## config.mk

```make
export PLATFORM = ihp-sg13g2
export DESIGN_NAME = cronometro_ctrl
export DESIGN_NICKNAME = d
export VERILOG_FILES = /design/src/rtl/cronometro_ctrl.sv
export SDC_FILE = /design/constraint.sdc
export NUM_CORES = 1
export LEC_CHECK = 0
export ABC_AREA = 1
export BUFFER_PORTS_ARGS = -buffer_cell sg13g2_buf_2
export CAP_MARGIN = 25
export CORE_MARGIN = 24
export CORE_UTILIZATION = 35
export CTS_CLUSTER_SIZE = 6
export DETAILED_ROUTE_END_ITERATION = 7
export GPL_TIMING_DRIVEN = 0
export SYNTH_ARGS = -nofsm -noshare
export SYNTH_HDL_FRONTEND = slang
export SYNTH_SLANG_ARGS = --single-unit
```

## constraint.sdc

```tcl
create_clock -name CLOCK_50 -period 1.4 [get_ports CLOCK_50]
set_input_delay 0.28 -clock CLOCK_50 [delete_from_list [all_inputs] [get_ports CLOCK_50]]
set_output_delay 0.28 -clock CLOCK_50 [all_outputs]
set_load 0.01 [all_outputs]
```

## src/rtl/cronometro_ctrl.sv

```systemverilog
// Stopwatch control: key conditioning, run/pause/clear/recall FSM, 100 Hz tick, lap buffer.
// Ports: CLOCK_50/reset (sync, high); key_*_n, sel in; cnt_sec/cnt_cs in; tick/clr/ld/ld_sec/ld_cs/state/lap_cnt/lap_full out. Macro: CRONO_DEBOUNCE_EN.
module cronometro_ctrl #(
  parameter int CLK_DIV      = 500000,
  parameter int DEBOUNCE_CYC = 1000000,
  parameter int LAPS         = 3
) (
  input  logic                        CLOCK_50,
  input  logic                        reset,
  input  logic                        key_start_n,
  input  logic                        key_clr_n,
  input  logic                        key_lap_n,
  input  logic [LAPS-1:0]             sel,
  input  logic [5:0]                  cnt_sec,
  input  logic [6:0]                  cnt_cs,
  output logic                        tick,
  output logic                        clr,
  output logic                        ld,
  output logic [5:0]                  ld_sec,
  output logic [6:0]                  ld_cs,
  output logic [1:0]                  state,
  output logic [$clog2(LAPS+1)-1:0]   lap_cnt,
  output logic                        lap_full
);

  localparam int CW  = $clog2(LAPS + 1);
  localparam int PW  = $clog2(LAPS);
  localparam int DVW = (CLK_DIV > 1) ? $clog2(CLK_DIV) : 1;
  localparam logic [DVW-1:0] DIV_MAX = DVW'(CLK_DIV - 1);
  localparam logic [PW-1:0]  PTR_MAX = PW'(LAPS - 1);
  localparam logic [CW-1:0]  CNT_MAX = CW'(LAPS);

  typedef enum logic [1:0] {
    IDLE   = 2'd0,
    RUN    = 2'd1,
    PAUSE  = 2'd2,
    RECALL = 2'd3
  } state_e;

  state_e state_q, state_d;

  logic [2:0] keys;
  logic [2:0] k1_q, k2_q;
  logic [2:0] flt_q, flt_d;
  logic [2:0] ev_q, ev_d;
  logic [LAPS-1:0] sel1_q, sel2_q;

`ifdef CRONO_DEBOUNCE_EN
  localparam int DBW = $clog2(DEBOUNCE_CYC + 1);
  localparam logic [DBW-1:0] DB_MAX = DBW'(DEBOUNCE_CYC - 1);
  logic [DBW-1:0] dcnt_q [3];
  logic [DBW-1:0] dcnt_d [3];
`endif

  logic [DVW-1:0] div_q, div_d;
  logic [12:0]    lap_q [LAPS];
  logic [12:0]    lap_d [LAPS];
  logic [PW-1:0]  wr_q, wr_d;
  logic [CW-1:0]  cnt_q, cnt_d;
  logic [12:0]    snap_q, snap_d;
  logic [PW-1:0]  cur_q, cur_d;
  logic           tick_q, tick_d;
  logic           clr_q, clr_d;
  logic           ld_q, ld_d;
  logic [12:0]    ldv_q, ldv_d;

  logic          e_start, e_clr, e_lap;
  logic          sel_any;
  logic [PW-1:0] sel_idx;
  logic          do_clr;

  assign keys = {key_lap_n, key_clr_n, key_start_n};

  // Filtered level flips only after DEBOUNCE_CYC consecutive
  // differing samples; a flip to 0 is the press event.
  always_comb begin : key_comb
    flt_d = flt_q;
    ev_d  = '0;
`ifdef CRONO_DEBOUNCE_EN
    for (int i = 0; i < 3; i++) begin
      dcnt_d[i] = '0;
      if (k2_q[i] != flt_q[i]) begin
        if (dcnt_q[i] == DB_MAX) begin
          flt_d[i] = k2_q[i];
          ev_d[i]  = ~k2_q[i];
        end else begin
          dcnt_d[i] = dcnt_q[i] + 1'b1;
        end
      end
    end
`else
    flt_d = k2_q;
    ev_d  = flt_q & ~k2_q;
`endif
  end

  // Priority resolution: clr > start > lap.
  assign e_clr   = ev_q[1];
  assign e_start = ev_q[0] & ~ev_q[1];
  assign e_lap   = ev_q[2] & ~ev_q[1] & ~ev_q[0];

  assign sel_any = |sel2_q;

  always_comb begin : sel_pick
    sel_idx = '0;
    for (int i = LAPS - 1; i >= 0; i--) begin
      if (sel2_q[i]) sel_idx = PW'(i);
    end
  end

  always_comb begin : next_state
    state_d = state_q;
    unique case (state_q)
      IDLE:   if (e_start) state_d = RUN;
      RUN:    if (e_start) state_d = PAUSE;
      PAUSE: begin
        if (e_clr)        state_d = IDLE;
        else if (e_start) state_d = RUN;
        else if (sel_any) state_d = RECALL;
      end
      RECALL: begin
        if (e_clr)         state_d = IDLE;
        else if (!sel_any) state_d = PAUSE;
      end
      default: state_d = IDLE;
    endcase
  end

  always_comb begin : out_comb
    div_d  = div_q;
    tick_d = 1'b0;
    clr_d  = 1'b0;
    ld_d   = 1'b0;
    ldv_d  = ldv_q;
    snap_d = snap_q;
    cur_d  = cur_q;
    lap_d  = lap_q;
    wr_d   = wr_q;
    cnt_d  = cnt_q;
    do_clr = 1'b0;
    unique case (state_q)
      IDLE: div_d = '0;
      RUN: begin
        tick_d = (div_q == DIV_MAX);
        div_d  = tick_d ? '0 : div_q + 1'b1;
        if (e_lap) begin
          lap_d[wr_q] = {cnt_sec, cnt_cs};
          wr_d = (wr_q == PTR_MAX) ? '0 : wr_q + 1'b1;
          if (cnt_q != CNT_MAX) cnt_d = cnt_q + 1'b1;
        end
      end
      PAUSE: begin
        if (e_clr) begin
          do_clr = 1'b1;
        end else if (!e_start && sel_any) begin
          snap_d = {cnt_sec, cnt_cs};
          ld_d   = 1'b1;
          ldv_d  = lap_q[sel_idx];
          cur_d  = sel_idx;
        end
      end
      RECALL: begin
        if (e_clr) begin
          do_clr = 1'b1;
        end else if (!sel_any) begin
          ld_d  = 1'b1;
          ldv_d = snap_q;
        end else if (sel_idx != cur_q) begin
          ld_d  = 1'b1;
          ldv_d = lap_q[sel_idx];
          cur_d = sel_idx;
        end
      end
      default: ;
    endcase
    if (do_clr) begin
      clr_d = 1'b1;
      div_d = '0;
      wr_d  = '0;
      cnt_d = '0;
      for (int i = 0; i < LAPS; i++) lap_d[i] = '0;
    end
  end

  always_ff @(posedge CLOCK_50) begin : regs
    if (reset) begin
      state_q <= IDLE;
      k1_q    <= '1;
      k2_q    <= '1;
      flt_q   <= '1;
      ev_q    <= '0;
      sel1_q  <= '0;
      sel2_q  <= '0;
`ifdef CRONO_DEBOUNCE_EN
      for (int i = 0; i < 3; i++) dcnt_q[i] <= '0;
`endif
      div_q   <= '0;
      for (int i = 0; i < LAPS; i++) lap_q[i] <= '0;
      wr_q    <= '0;
      cnt_q   <= '0;
      snap_q  <= '0;
      cur_q   <= '0;
      tick_q  <= 1'b0;
      clr_q   <= 1'b0;
      ld_q    <= 1'b0;
      ldv_q   <= '0;
    end else begin
      state_q <= state_d;
      k1_q    <= keys;
      k2_q    <= k1_q;
      flt_q   <= flt_d;
      ev_q    <= ev_d;
      sel1_q  <= sel;
      sel2_q  <= sel1_q;
`ifdef CRONO_DEBOUNCE_EN
      dcnt_q  <= dcnt_d;
`endif
      div_q   <= div_d;
      lap_q   <= lap_d;
      wr_q    <= wr_d;
      cnt_q   <= cnt_d;
      snap_q  <= snap_d;
      cur_q   <= cur_d;
      tick_q  <= tick_d;
      clr_q   <= clr_d;
      ld_q    <= ld_d;
      ldv_q   <= ldv_d;
    end
  end

  assign tick     = tick_q;
  assign clr      = clr_q;
  assign ld       = ld_q;
  assign ld_sec   = ldv_q[12:7];
  assign ld_cs    = ldv_q[6:0];
  assign state    = state_q;
  assign lap_cnt  = cnt_q;
  assign lap_full = (cnt_q == CNT_MAX);

endmodule

```

## ihp-sg13g2_excerpts/config.mk

```make
# Some lines of ihp-sg13g2/config.mk
# A value set with ?= is a default, which the design's own settings replace.
export DONT_USE_CELLS += \
sg13g2_lgcp_1 \
sg13g2_sighold \
sg13g2_slgcp_1 \
sg13g2_dfrbp_2
export MIN_ROUTING_LAYER    ?= Metal2
export MAX_ROUTING_LAYER    ?= Metal5
```

## ihp-sg13g2_excerpts/tech.lef

```lef
# Some lines of ihp-sg13g2/lef/sg13g2_tech.lef
LAYER Metal2
  TYPE ROUTING ;
  DIRECTION VERTICAL ;
  PITCH 0.48 ;
  WIDTH 0.20 ;
END Metal2
LAYER Metal3
  TYPE ROUTING ;
  DIRECTION HORIZONTAL ;
  PITCH 0.42 ;
  WIDTH 0.20 ;
END Metal3
LAYER Metal4
  TYPE ROUTING ;
  DIRECTION VERTICAL ;
  PITCH 0.48 ;
  WIDTH 0.20 ;
END Metal4
LAYER Metal5
  TYPE ROUTING ;
  DIRECTION HORIZONTAL ;
  PITCH 0.42 ;
  WIDTH 0.20 ;
END Metal5
# Some lines of ihp-sg13g2/lef/sg13g2_stdcell.lef
SITE CoreSite
  CLASS CORE ;
  SIZE 0.48 BY 3.78 ;
END CoreSite
```

## ihp-sg13g2_excerpts/setRC.tcl

```tcl
# Some lines of ihp-sg13g2/setRC.tcl
# Resistance in kohm and capacitance in pF, per um of wire. Final timing uses extracted values instead.
set_layer_rc -layer Metal2 -resistance 2.53519E-03 -capacitance 1.69121E-04
set_layer_rc -layer Metal3 -resistance 1.54329E-03 -capacitance 1.82832E-04
set_layer_rc -layer Metal4 -resistance 6.31424E-04 -capacitance 1.66454E-04
set_layer_rc -layer Metal5 -resistance 6.84051E-04 -capacitance 8.57431E-05
set_wire_rc -signal -resistance 2.07259E-03 -capacitance 1.73072E-04
set_wire_rc -clock -resistance 2.48603E-03 -capacitance 1.44812E-04
```

## ihp-sg13g2_excerpts/cells.lib

```liberty
/* An excerpt, not the whole library; the values are those that the flow read. Cells: for some kinds
   of gate, the type with the most total area after synthesis. It also covers part of the worst
   setup path after layout. Some of that path's arcs have their delay table, with only the index
   points near the path's slews and loads. Of an arc's conditions, only those that set its delay on
   the path are kept. The other tables are samples, cut to their first index points. Everything else
   is left out. */
/* ihp-sg13g2/lib/sg13g2_stdcell_typ_1p20V_25C.lib */
library (sg13g2_stdcell_typ_1p20V_25C) {
  delay_model : table_lookup;
  capacitive_load_unit (1,pf);
  leakage_power_unit : "1pW";
  time_unit : "1ns";
  voltage_unit : "1V";
  nom_temperature : 25;
  nom_voltage : 1.2;
  operating_conditions (sg13g2_stdcell_typ_1p20V_25C) {
    process : 1;
    temperature : 25;
    voltage : 1.2;
  }
  power_lut_template (POWER_7x7ds1) {
    variable_1 : input_transition_time;
    variable_2 : total_output_net_capacitance;
  }
  lu_table_template (TIMING_DELAY_7x7ds1) {
    variable_1 : input_net_transition;
    variable_2 : total_output_net_capacitance;
  }
  power_lut_template (passive_POWER_7x1ds1) {
    variable_1 : input_transition_time;
  }
  cell (sg13g2_a21oi_1) {
    area : 9.072;
    cell_leakage_power : 114.477;
    pin (Y) {
      direction : "output";
      function : "!((A1*A2)+B1)";
      timing () {
        related_pin : "B1";
        timing_sense : negative_unate;
        timing_type : combinational;
        when : "(A1 * !A2)";
        cell_rise (TIMING_DELAY_7x7ds1) {
          index_1 ("0.0186, 0.0966");
          index_2 ("0.001, 0.0234, 0.039");
          values ( \
            "0.0442518, 0.177882, 0.26846", \
            "0.0714742, 0.213119, 0.303945" \
          );
        }
      }
      internal_power () {
        related_pin : "B1";
        rise_power (POWER_7x7ds1) {
          index_1 ("0.0186, 0.0966, 0.174");
          index_2 ("0.001, 0.0234, 0.039");
          values ( \
            "0.00220478, 0.00264468, 0.0026041", \
            "0.00214634, 0.00240001, 0.00244723", \
            "0.00229774, 0.00232475, 0.00238325" \
          );
        }
      }
    }
    pin (A1) {
      direction : "input";
      capacitance : 0.00301392;
      rise_capacitance : 0.00298592;
      fall_capacitance : 0.00304192;
    }
    pin (A2) {
      direction : "input";
      capacitance : 0.00304949;
      rise_capacitance : 0.00309582;
      fall_capacitance : 0.00300316;
    }
    pin (B1) {
      direction : "input";
      capacitance : 0.00287829;
      rise_capacitance : 0.0029488;
      fall_capacitance : 0.00280779;
    }
  }
  cell (sg13g2_dfrbpq_1) {
    area : 48.9888;
    cell_leakage_power : 510.516;
    pin (Q) {
      direction : "output";
      function : "IQ";
    }
    pin (CLK) {
      direction : "input";
      capacitance : 0.00276968;
      rise_capacitance : 0.00296935;
      fall_capacitance : 0.00253673;
      internal_power () {
        rise_power (passive_POWER_7x1ds1) {
          index_1 ("0.0186, 0.0966, 0.174");
          values ( \
            "0.0110468, 0.0106605, 0.0106869" \
          );
        }
      }
    }
    pin (D) {
      direction : "input";
      capacitance : 0.00141962;
      rise_capacitance : 0.00140953;
      fall_capacitance : 0.00142972;
    }
    pin (RESET_B) {
      direction : "input";
      capacitance : 0.00508666;
      rise_capacitance : 0.00509659;
      fall_capacitance : 0.00507838;
    }
    ff (IQ,IQN) {
      clear : "RESET_B'";
      clocked_on : "CLK";
      next_state : "D";
    }
  }
  cell (sg13g2_dfrbpq_2) {
    area : 50.8032;
    pin (Q) {
      direction : "output";
      function : "IQ";
      timing () {
        related_pin : "CLK";
        timing_sense : non_unate;
        timing_type : rising_edge;
        cell_rise (TIMING_DELAY_7x7ds1) {
          index_1 ("0.0186, 0.0966");
          index_2 ("0.001, 0.0468");
          values ( \
            "0.167479, 0.239245", \
            "0.205028, 0.276785" \
          );
        }
      }
    }
    pin (CLK) {
      direction : "input";
      capacitance : 0.00277906;
      rise_capacitance : 0.00297907;
      fall_capacitance : 0.00254571;
    }
    pin (D) {
      direction : "input";
      capacitance : 0.00142328;
      rise_capacitance : 0.00141333;
      fall_capacitance : 0.00143324;
    }
    pin (RESET_B) {
      direction : "input";
      capacitance : 0.00513072;
      rise_capacitance : 0.00514108;
      fall_capacitance : 0.00512209;
    }
    ff (IQ,IQN) {
      clear : "RESET_B'";
      clocked_on : "CLK";
      next_state : "D";
    }
  }
  cell (sg13g2_inv_1) {
    area : 5.4432;
    cell_leakage_power : 63.0032;
    pin (Y) {
      direction : "output";
      function : "!(A)";
      timing () {
        related_pin : "A";
        timing_sense : negative_unate;
        timing_type : combinational;
        cell_fall (TIMING_DELAY_7x7ds1) {
          index_1 ("0.0186, 0.0966");
          index_2 ("0.001, 0.0234");
          values ( \
            "0.0198838, 0.0721482", \
            "0.0396842, 0.11785" \
          );
        }
      }
    }
    pin (A) {
      direction : "input";
      capacitance : 0.00286745;
      rise_capacitance : 0.0029192;
      fall_capacitance : 0.00281571;
    }
  }
  cell (sg13g2_nand4_1) {
    area : 10.8864;
    pin (Y) {
      direction : "output";
      function : "!(A*B*C*D)";
      timing () {
        related_pin : "A";
        timing_sense : negative_unate;
        timing_type : combinational;
        cell_fall (TIMING_DELAY_7x7ds1) {
          index_1 ("0.0186, 0.0966, 0.174");
          index_2 ("0.001, 0.0234, 0.039");
          values ( \
            "0.0571422, 0.23621, 0.358715", \
            "0.0832838, 0.269501, 0.392465", \
            "0.101703, 0.302745, 0.426483" \
          );
        }
      }
    }
    pin (A) {
      direction : "input";
      capacitance : 0.00287103;
      rise_capacitance : 0.00290247;
      fall_capacitance : 0.00283958;
    }
    pin (B) {
      direction : "input";
      capacitance : 0.00301034;
      rise_capacitance : 0.00310698;
      fall_capacitance : 0.00291369;
    }
    pin (C) {
      direction : "input";
      capacitance : 0.00302907;
      rise_capacitance : 0.00313842;
      fall_capacitance : 0.00291972;
    }
    pin (D) {
      direction : "input";
      capacitance : 0.00299934;
      rise_capacitance : 0.00312127;
      fall_capacitance : 0.00287742;
    }
  }
  cell (sg13g2_nor3_2) {
    area : 16.3296;
    pin (Y) {
      direction : "output";
      function : "!(A+B+C)";
      timing () {
        related_pin : "C";
        timing_sense : negative_unate;
        timing_type : combinational;
        cell_rise (TIMING_DELAY_7x7ds1) {
          index_1 ("0.0186, 0.0966, 0.174");
          index_2 ("0.001, 0.0468");
          values ( \
            "0.0462979, 0.253526", \
            "0.0695274, 0.282839", \
            "0.0837911, 0.313448" \
          );
        }
      }
    }
    pin (A) {
      direction : "input";
      capacitance : 0.00575969;
      rise_capacitance : 0.00569391;
      fall_capacitance : 0.00582547;
    }
    pin (B) {
      direction : "input";
      capacitance : 0.0057518;
      rise_capacitance : 0.00575015;
      fall_capacitance : 0.00575344;
    }
    pin (C) {
      direction : "input";
      capacitance : 0.00557185;
      rise_capacitance : 0.00574315;
      fall_capacitance : 0.00540054;
    }
  }
  cell (sg13g2_o21ai_1) {
    area : 9.072;
    cell_leakage_power : 126.64;
    pin (Y) {
      direction : "output";
      function : "!((A1+A2)*B1)";
      timing () {
        related_pin : "A1";
        timing_sense : negative_unate;
        timing_type : combinational;
        cell_fall (TIMING_DELAY_7x7ds1) {
          index_1 ("0.0186, 0.0966, 0.174");
          index_2 ("0.001, 0.0234");
          values ( \
            "0.0463427, 0.141384", \
            "0.0732122, 0.176555", \
            "0.089886, 0.206298" \
          );
        }
      }
    }
    pin (A1) {
      direction : "input";
      capacitance : 0.00337155;
      rise_capacitance : 0.00346418;
      fall_capacitance : 0.00327892;
    }
    pin (A2) {
      direction : "input";
      capacitance : 0.0033406;
      rise_capacitance : 0.00352754;
      fall_capacitance : 0.00315366;
    }
    pin (B1) {
      direction : "input";
      capacitance : 0.00320963;
      rise_capacitance : 0.00329962;
      fall_capacitance : 0.00311964;
    }
  }
}
```

---- The excerpt's cells in the synthesized netlist ----
cells by type
  cell              count  total area (µm²)
  dfrbpq_1          113    5535.7
  a21oi_1           104    943.5
  o21ai_1           77     698.5
  inv_1             86     468.1
  nor3_2            5      81.6
  nand4_1           6      65.3
  other types (16)  209    1743.0
  all cells         600    9535.8

---- Slew, load and delay along the final worst setup path ----
Loads are pin plus wire capacitance. Wire resistance can move a delay away from a plain table lookup.
start of the path
  path type ............................... reg2reg
  launch clock arrival .................... 0.3574 ns
arc by arc
  cell      pins      edge in and out  wire delay to the input (ns)  input slew (ns)  fanout  load capacitance (pF)  cell delay (ns)
  dfrbpq_2  CLK -> Q  rise -> rise     0.0000                        0.0215           3       0.0140                 0.1892
  inv_1     A -> Y    rise -> fall     0.0002                        0.0418           1       0.0092                 0.0476
  nor3_2    B -> Y    fall -> rise     0.0001                        0.0375           2       0.0097                 0.1096
  nand4_1   A -> Y    rise -> fall     0.0001                        0.0974           2       0.0120                 0.1750
  nor3_2    C -> Y    fall -> rise     0.0002                        0.1668           4       0.0141                 0.1476
  nand3_1   A -> Y    rise -> fall     0.0002                        0.1367           2       0.0135                 0.1660
  nor3_2    A -> Y    fall -> rise     0.0001                        0.1448           2       0.0074                 0.1339
  nand3_1   A -> Y    rise -> fall     0.0001                        0.0882           1       0.0075                 0.1093
  buf_4     A -> X    fall -> fall     0.0001                        0.0920           4       0.0208                 0.1115
  nor3_2    C -> Y    fall -> rise     0.0004                        0.0320           2       0.0093                 0.0882
  o21ai_1   A1 -> Y   rise -> fall     0.0000                        0.0948           1       0.0041                 0.0870
  a21oi_1   B1 -> Y   fall -> rise     0.0000                        0.0518           1       0.0019                 0.0615
at the end point
  arrival time ............................ 1.7854 ns
  data required time ...................... 1.6362 ns
  path slack .............................. -0.1492 ns

==> impl_results.md <==
- Status: finished with violations
- Violated checks: fanout limit, setup timing
- Most frequent cells in the layout: tiehi (113), dfrbpq_1 (104), a21oi_1 (102), inv_1 (94), o21ai_1 (77)
- CP Capture Type: flop
- N_diodes: 0
- Reg2reg start: div_q[3]
- Critical R2R Capture: div_q[18]
- Clock power share: 50.0%
- Total GRT Usage: 5.812%
- Detail-routed via count per cell: roughly 5.3
- Synthesis-to-finish area growth: 39.33%
- Synth Area per Inst: 15.89 um^2
- Syn Inst Count: 600
- HP Start: reset
- Reg2Reg Setup Slack: -0.15 ns
- Max-fanout violation count: 1
- XOR/XNOR Fraction of Synth Area: less than 1%
- Die Ht: 213.1 um
- Hold path endpoint: tick
- Worst Setup Path Type: reg -> reg
- Max Slew Vio Count: 0
- Sequential share of the synthesized area: 58.05%
- Synth Flop Type: dfrbpq_1
- Worst-path clk slew: approximately 0.020 ns
- Max Clock Skew: approximately 0.023 ns
- Utilization after layout: 49.65%
- Bufs on Longest Clock Path: 3
- Flop pwr share: a little under half
- CTS tree: done
- Most common cell on crit path: nor3_2
- Final-report setup violation count: 6
- WL Metal3: roughly 8.2 mm
- CTS HTree Levels: 5
- Simple-Gate Fraction of Synth Area: 14.12%
- Compound-Gate Fraction of Synth Area: roughly a fifth
- Final Hold Viols: 0
- First-pass GRT wire length: roughly 30 mm
- Hold depth: 2
- Leakage: 930.8 nW
- Crit-path cells: inv_1 -> nor3_2 -> nand4_1 -> nor3_2 -> nand3_1 -> nor3_2 -> nand3_1 -> buf_4 -> nor3_2 -> o21ai_1 -> a21oi_1
- Tightest Pin Transition: about 0.25 ns
- Num ports: 42
- Via count: ~4700
- Switching power of the nets: 1.509 mW
- Gpl congestion: 0.4790
- Share of layout cells above drive strength 1: 18.16%
- Post-route ant nets: 0
- Final instance area: roughly 0.013 mm^2
- Highest Clock Rate: 645.5 MHz
- Largest family of logic cells by synthesized area: compound AO/OA/AOI/OAI gates
- Switching share of total power: 15.98%
- Avg WL per Cell: between 20 and 25 um
- Total negative slack: -0.4780 ns
- Critical path buffer and inverter count: 2
- Die W: 213.1 um
- Initial DRC Count: 202
- Synthesis Warnings: 1
- Metal4 wire len: 439 um
- Rel. slew slack: 89.89%
- Yosys reg bits: 113
- Synth cell types: 22
- CP required: 1.64 ns
- Drt pass-1 iters: 4
- Period utilization: 110.7%
- Tap Count: 0
- Crit path arrival time: 1.79 ns
- GR Overflow Total: 0
- Vias in the first global route: 4601
- Placed Cells: just under 800
- DIE AREA: 0.04540 mm^2
- Root cell of the clock tree: buf_8
- Worst path max stage delay: roughly 0.19 ns
- Num CTS Buffers: 49
- Pre-CTS setup slack: -0.4732 ns
- Core area: around 0.027 mm^2
- Largest net degree at the start of global routing: 17
- Final worst slack: -0.1492 ns
- Final Net Count: 900
- Non-filler cells, final: around 900
- P per Cell Area: between 700 and 800 mW/mm^2
- Hold Crit Class: in -> reg
- Area post-placement: 0.01097 mm^2
- IO Port Bufs: 40
- Metal2 WL: 11.08 mm
- Slowest-stage cell, CP: dfrbpq_2
- Minimum clock period: 1.549 ns
- Comb pwr share: 3.1%
- Synth Cell Area: 0.009536 mm^2
- Internal power: approximately 7.9 mW
- Starting Density: between 30 and 40%
- Initial antenna violation count: 0
- Max VDD drop: between 10 and 15 mV
- FF-to-FF path depth: 11
- Mux contribution to synthesized area: 0%
- RSZ-0062 raised after global routing: true
- Sink Count: 113
- DP HPWL: 14.16 mm
- Family with the most delay on the worst path: simple AND/OR/NAND/NOR gates
- Maximum fanout along the worst path: 4
- DRC viols: 0
- Max-Cap Viols: 0
- DRT Wirelength: 19.72 mm
- Most common library cell in the layout ignoring fill and taps: tiehi
- CP startpoint kind: flop
- Worst-Skew Late Latency: around 0.38 ns
- Number of core rows: 43
per-stage QoR:
stage	total power, mW	hold WS (ns)
after floorplan	4.600	0.2450
after global placement	4.690	0.2485
after detailed placement	4.705	0.2481
after CTS	9.451	0.03217
after global routing	9.713	0.09484
final	9.441	0.1433
power groups by stage:
stage	clock [mW]	sequential [mW]	combinational (mW)
global placement	0	4.45	0.241
finish	4.72	4.42	0.296
CTS	4.77	4.42	0.263
global route	4.96	4.42	0.331
detailed placement	0	4.45	0.255
floorplan	0	4.45	0.151
registers in the layout, indices dropped and copies added (netlist names):
name	cells
clr	1
cur_q	2
div_q	19
ev_q	3
flt_d	3
flt_q	3
k1_q	3
lap_cnt	2
lap_q	39
ld	1
ldv_q	13
sel1_q	3
sel2_q	3
snap_q	13
state	2
tick	1
wr_q	2
Yosys cell counts (2+ instances only):
cell	n	area (um^2)
xor2_1	2	29.03
nor4_1	4	43.55
a22oi_1	18	195.3
nor3_2	5	81.65
o21ai_1	77	698.5
nand2b_1	15	136.1
nand3_1	27	244.9
nand2_1	58	420.9
nor2b_1	12	108.9
nand4_1	6	65.32
nor3_1	8	72.58
nor2_1	21	152.4
inv_1	86	468.1
buf_1	38	275.8
a21oi_1	104	943.5
dfrbpq_1	113	5536
cells by family after synthesis:
kind of cell           after synthesis
AO/OA/AOI/OAI                      199
AND/OR/NAND/NOR                    158
buffers and inverters              126
flip-flops                         113
XOR/XNOR                             3
other                                1
area by class of cell:
cell class	instances	area (um^2)
Fill cell	1520	13470
Sequential cell	113	5552
Multi-Input combinational cell	360	3290
Clock buffer	49	1504
Timing Repair Buffer	118	1188
Tie cell	113	820.1
Inverter	87	495.3
Buffer	37	355.6
Clock inverter	15	81.65
metal layers:
layer	vias up	track usage (%)	share of wire (%)
Metal1	2557	-	-
Metal3	76	8.690	41
Metal5	-	0	0.11
Metal4	2	0	2.2
Metal2	2061	15.28	56
worst max-delay path by stage:
stage	start	to	slack (ns)	depth (start not counted)
after floorplan	div_q[1]	div_q[18]	-0.05	10
after global placement	sel2_q[2]	ldv_q[10]	-0.32	9
after detailed placement	sel2_q[2]	ldv_q[12]	-0.47	11
after CTS	div_q[1]	div_q[16]	-0.14	10
after global routing	div_q[0]	div_q[18]	-0.26	11
final	div_q[3]	div_q[18]	-0.15	11
what timing repair did:
action,CTS,global route
endpoints found under the hold margin,0,6
endpoints found under the setup margin,76,76
pin swaps,17,22
setup buffers,31,19
gates resized for setup,36,55
hold buffers,0,6
(Power assumes the default switching activity.)
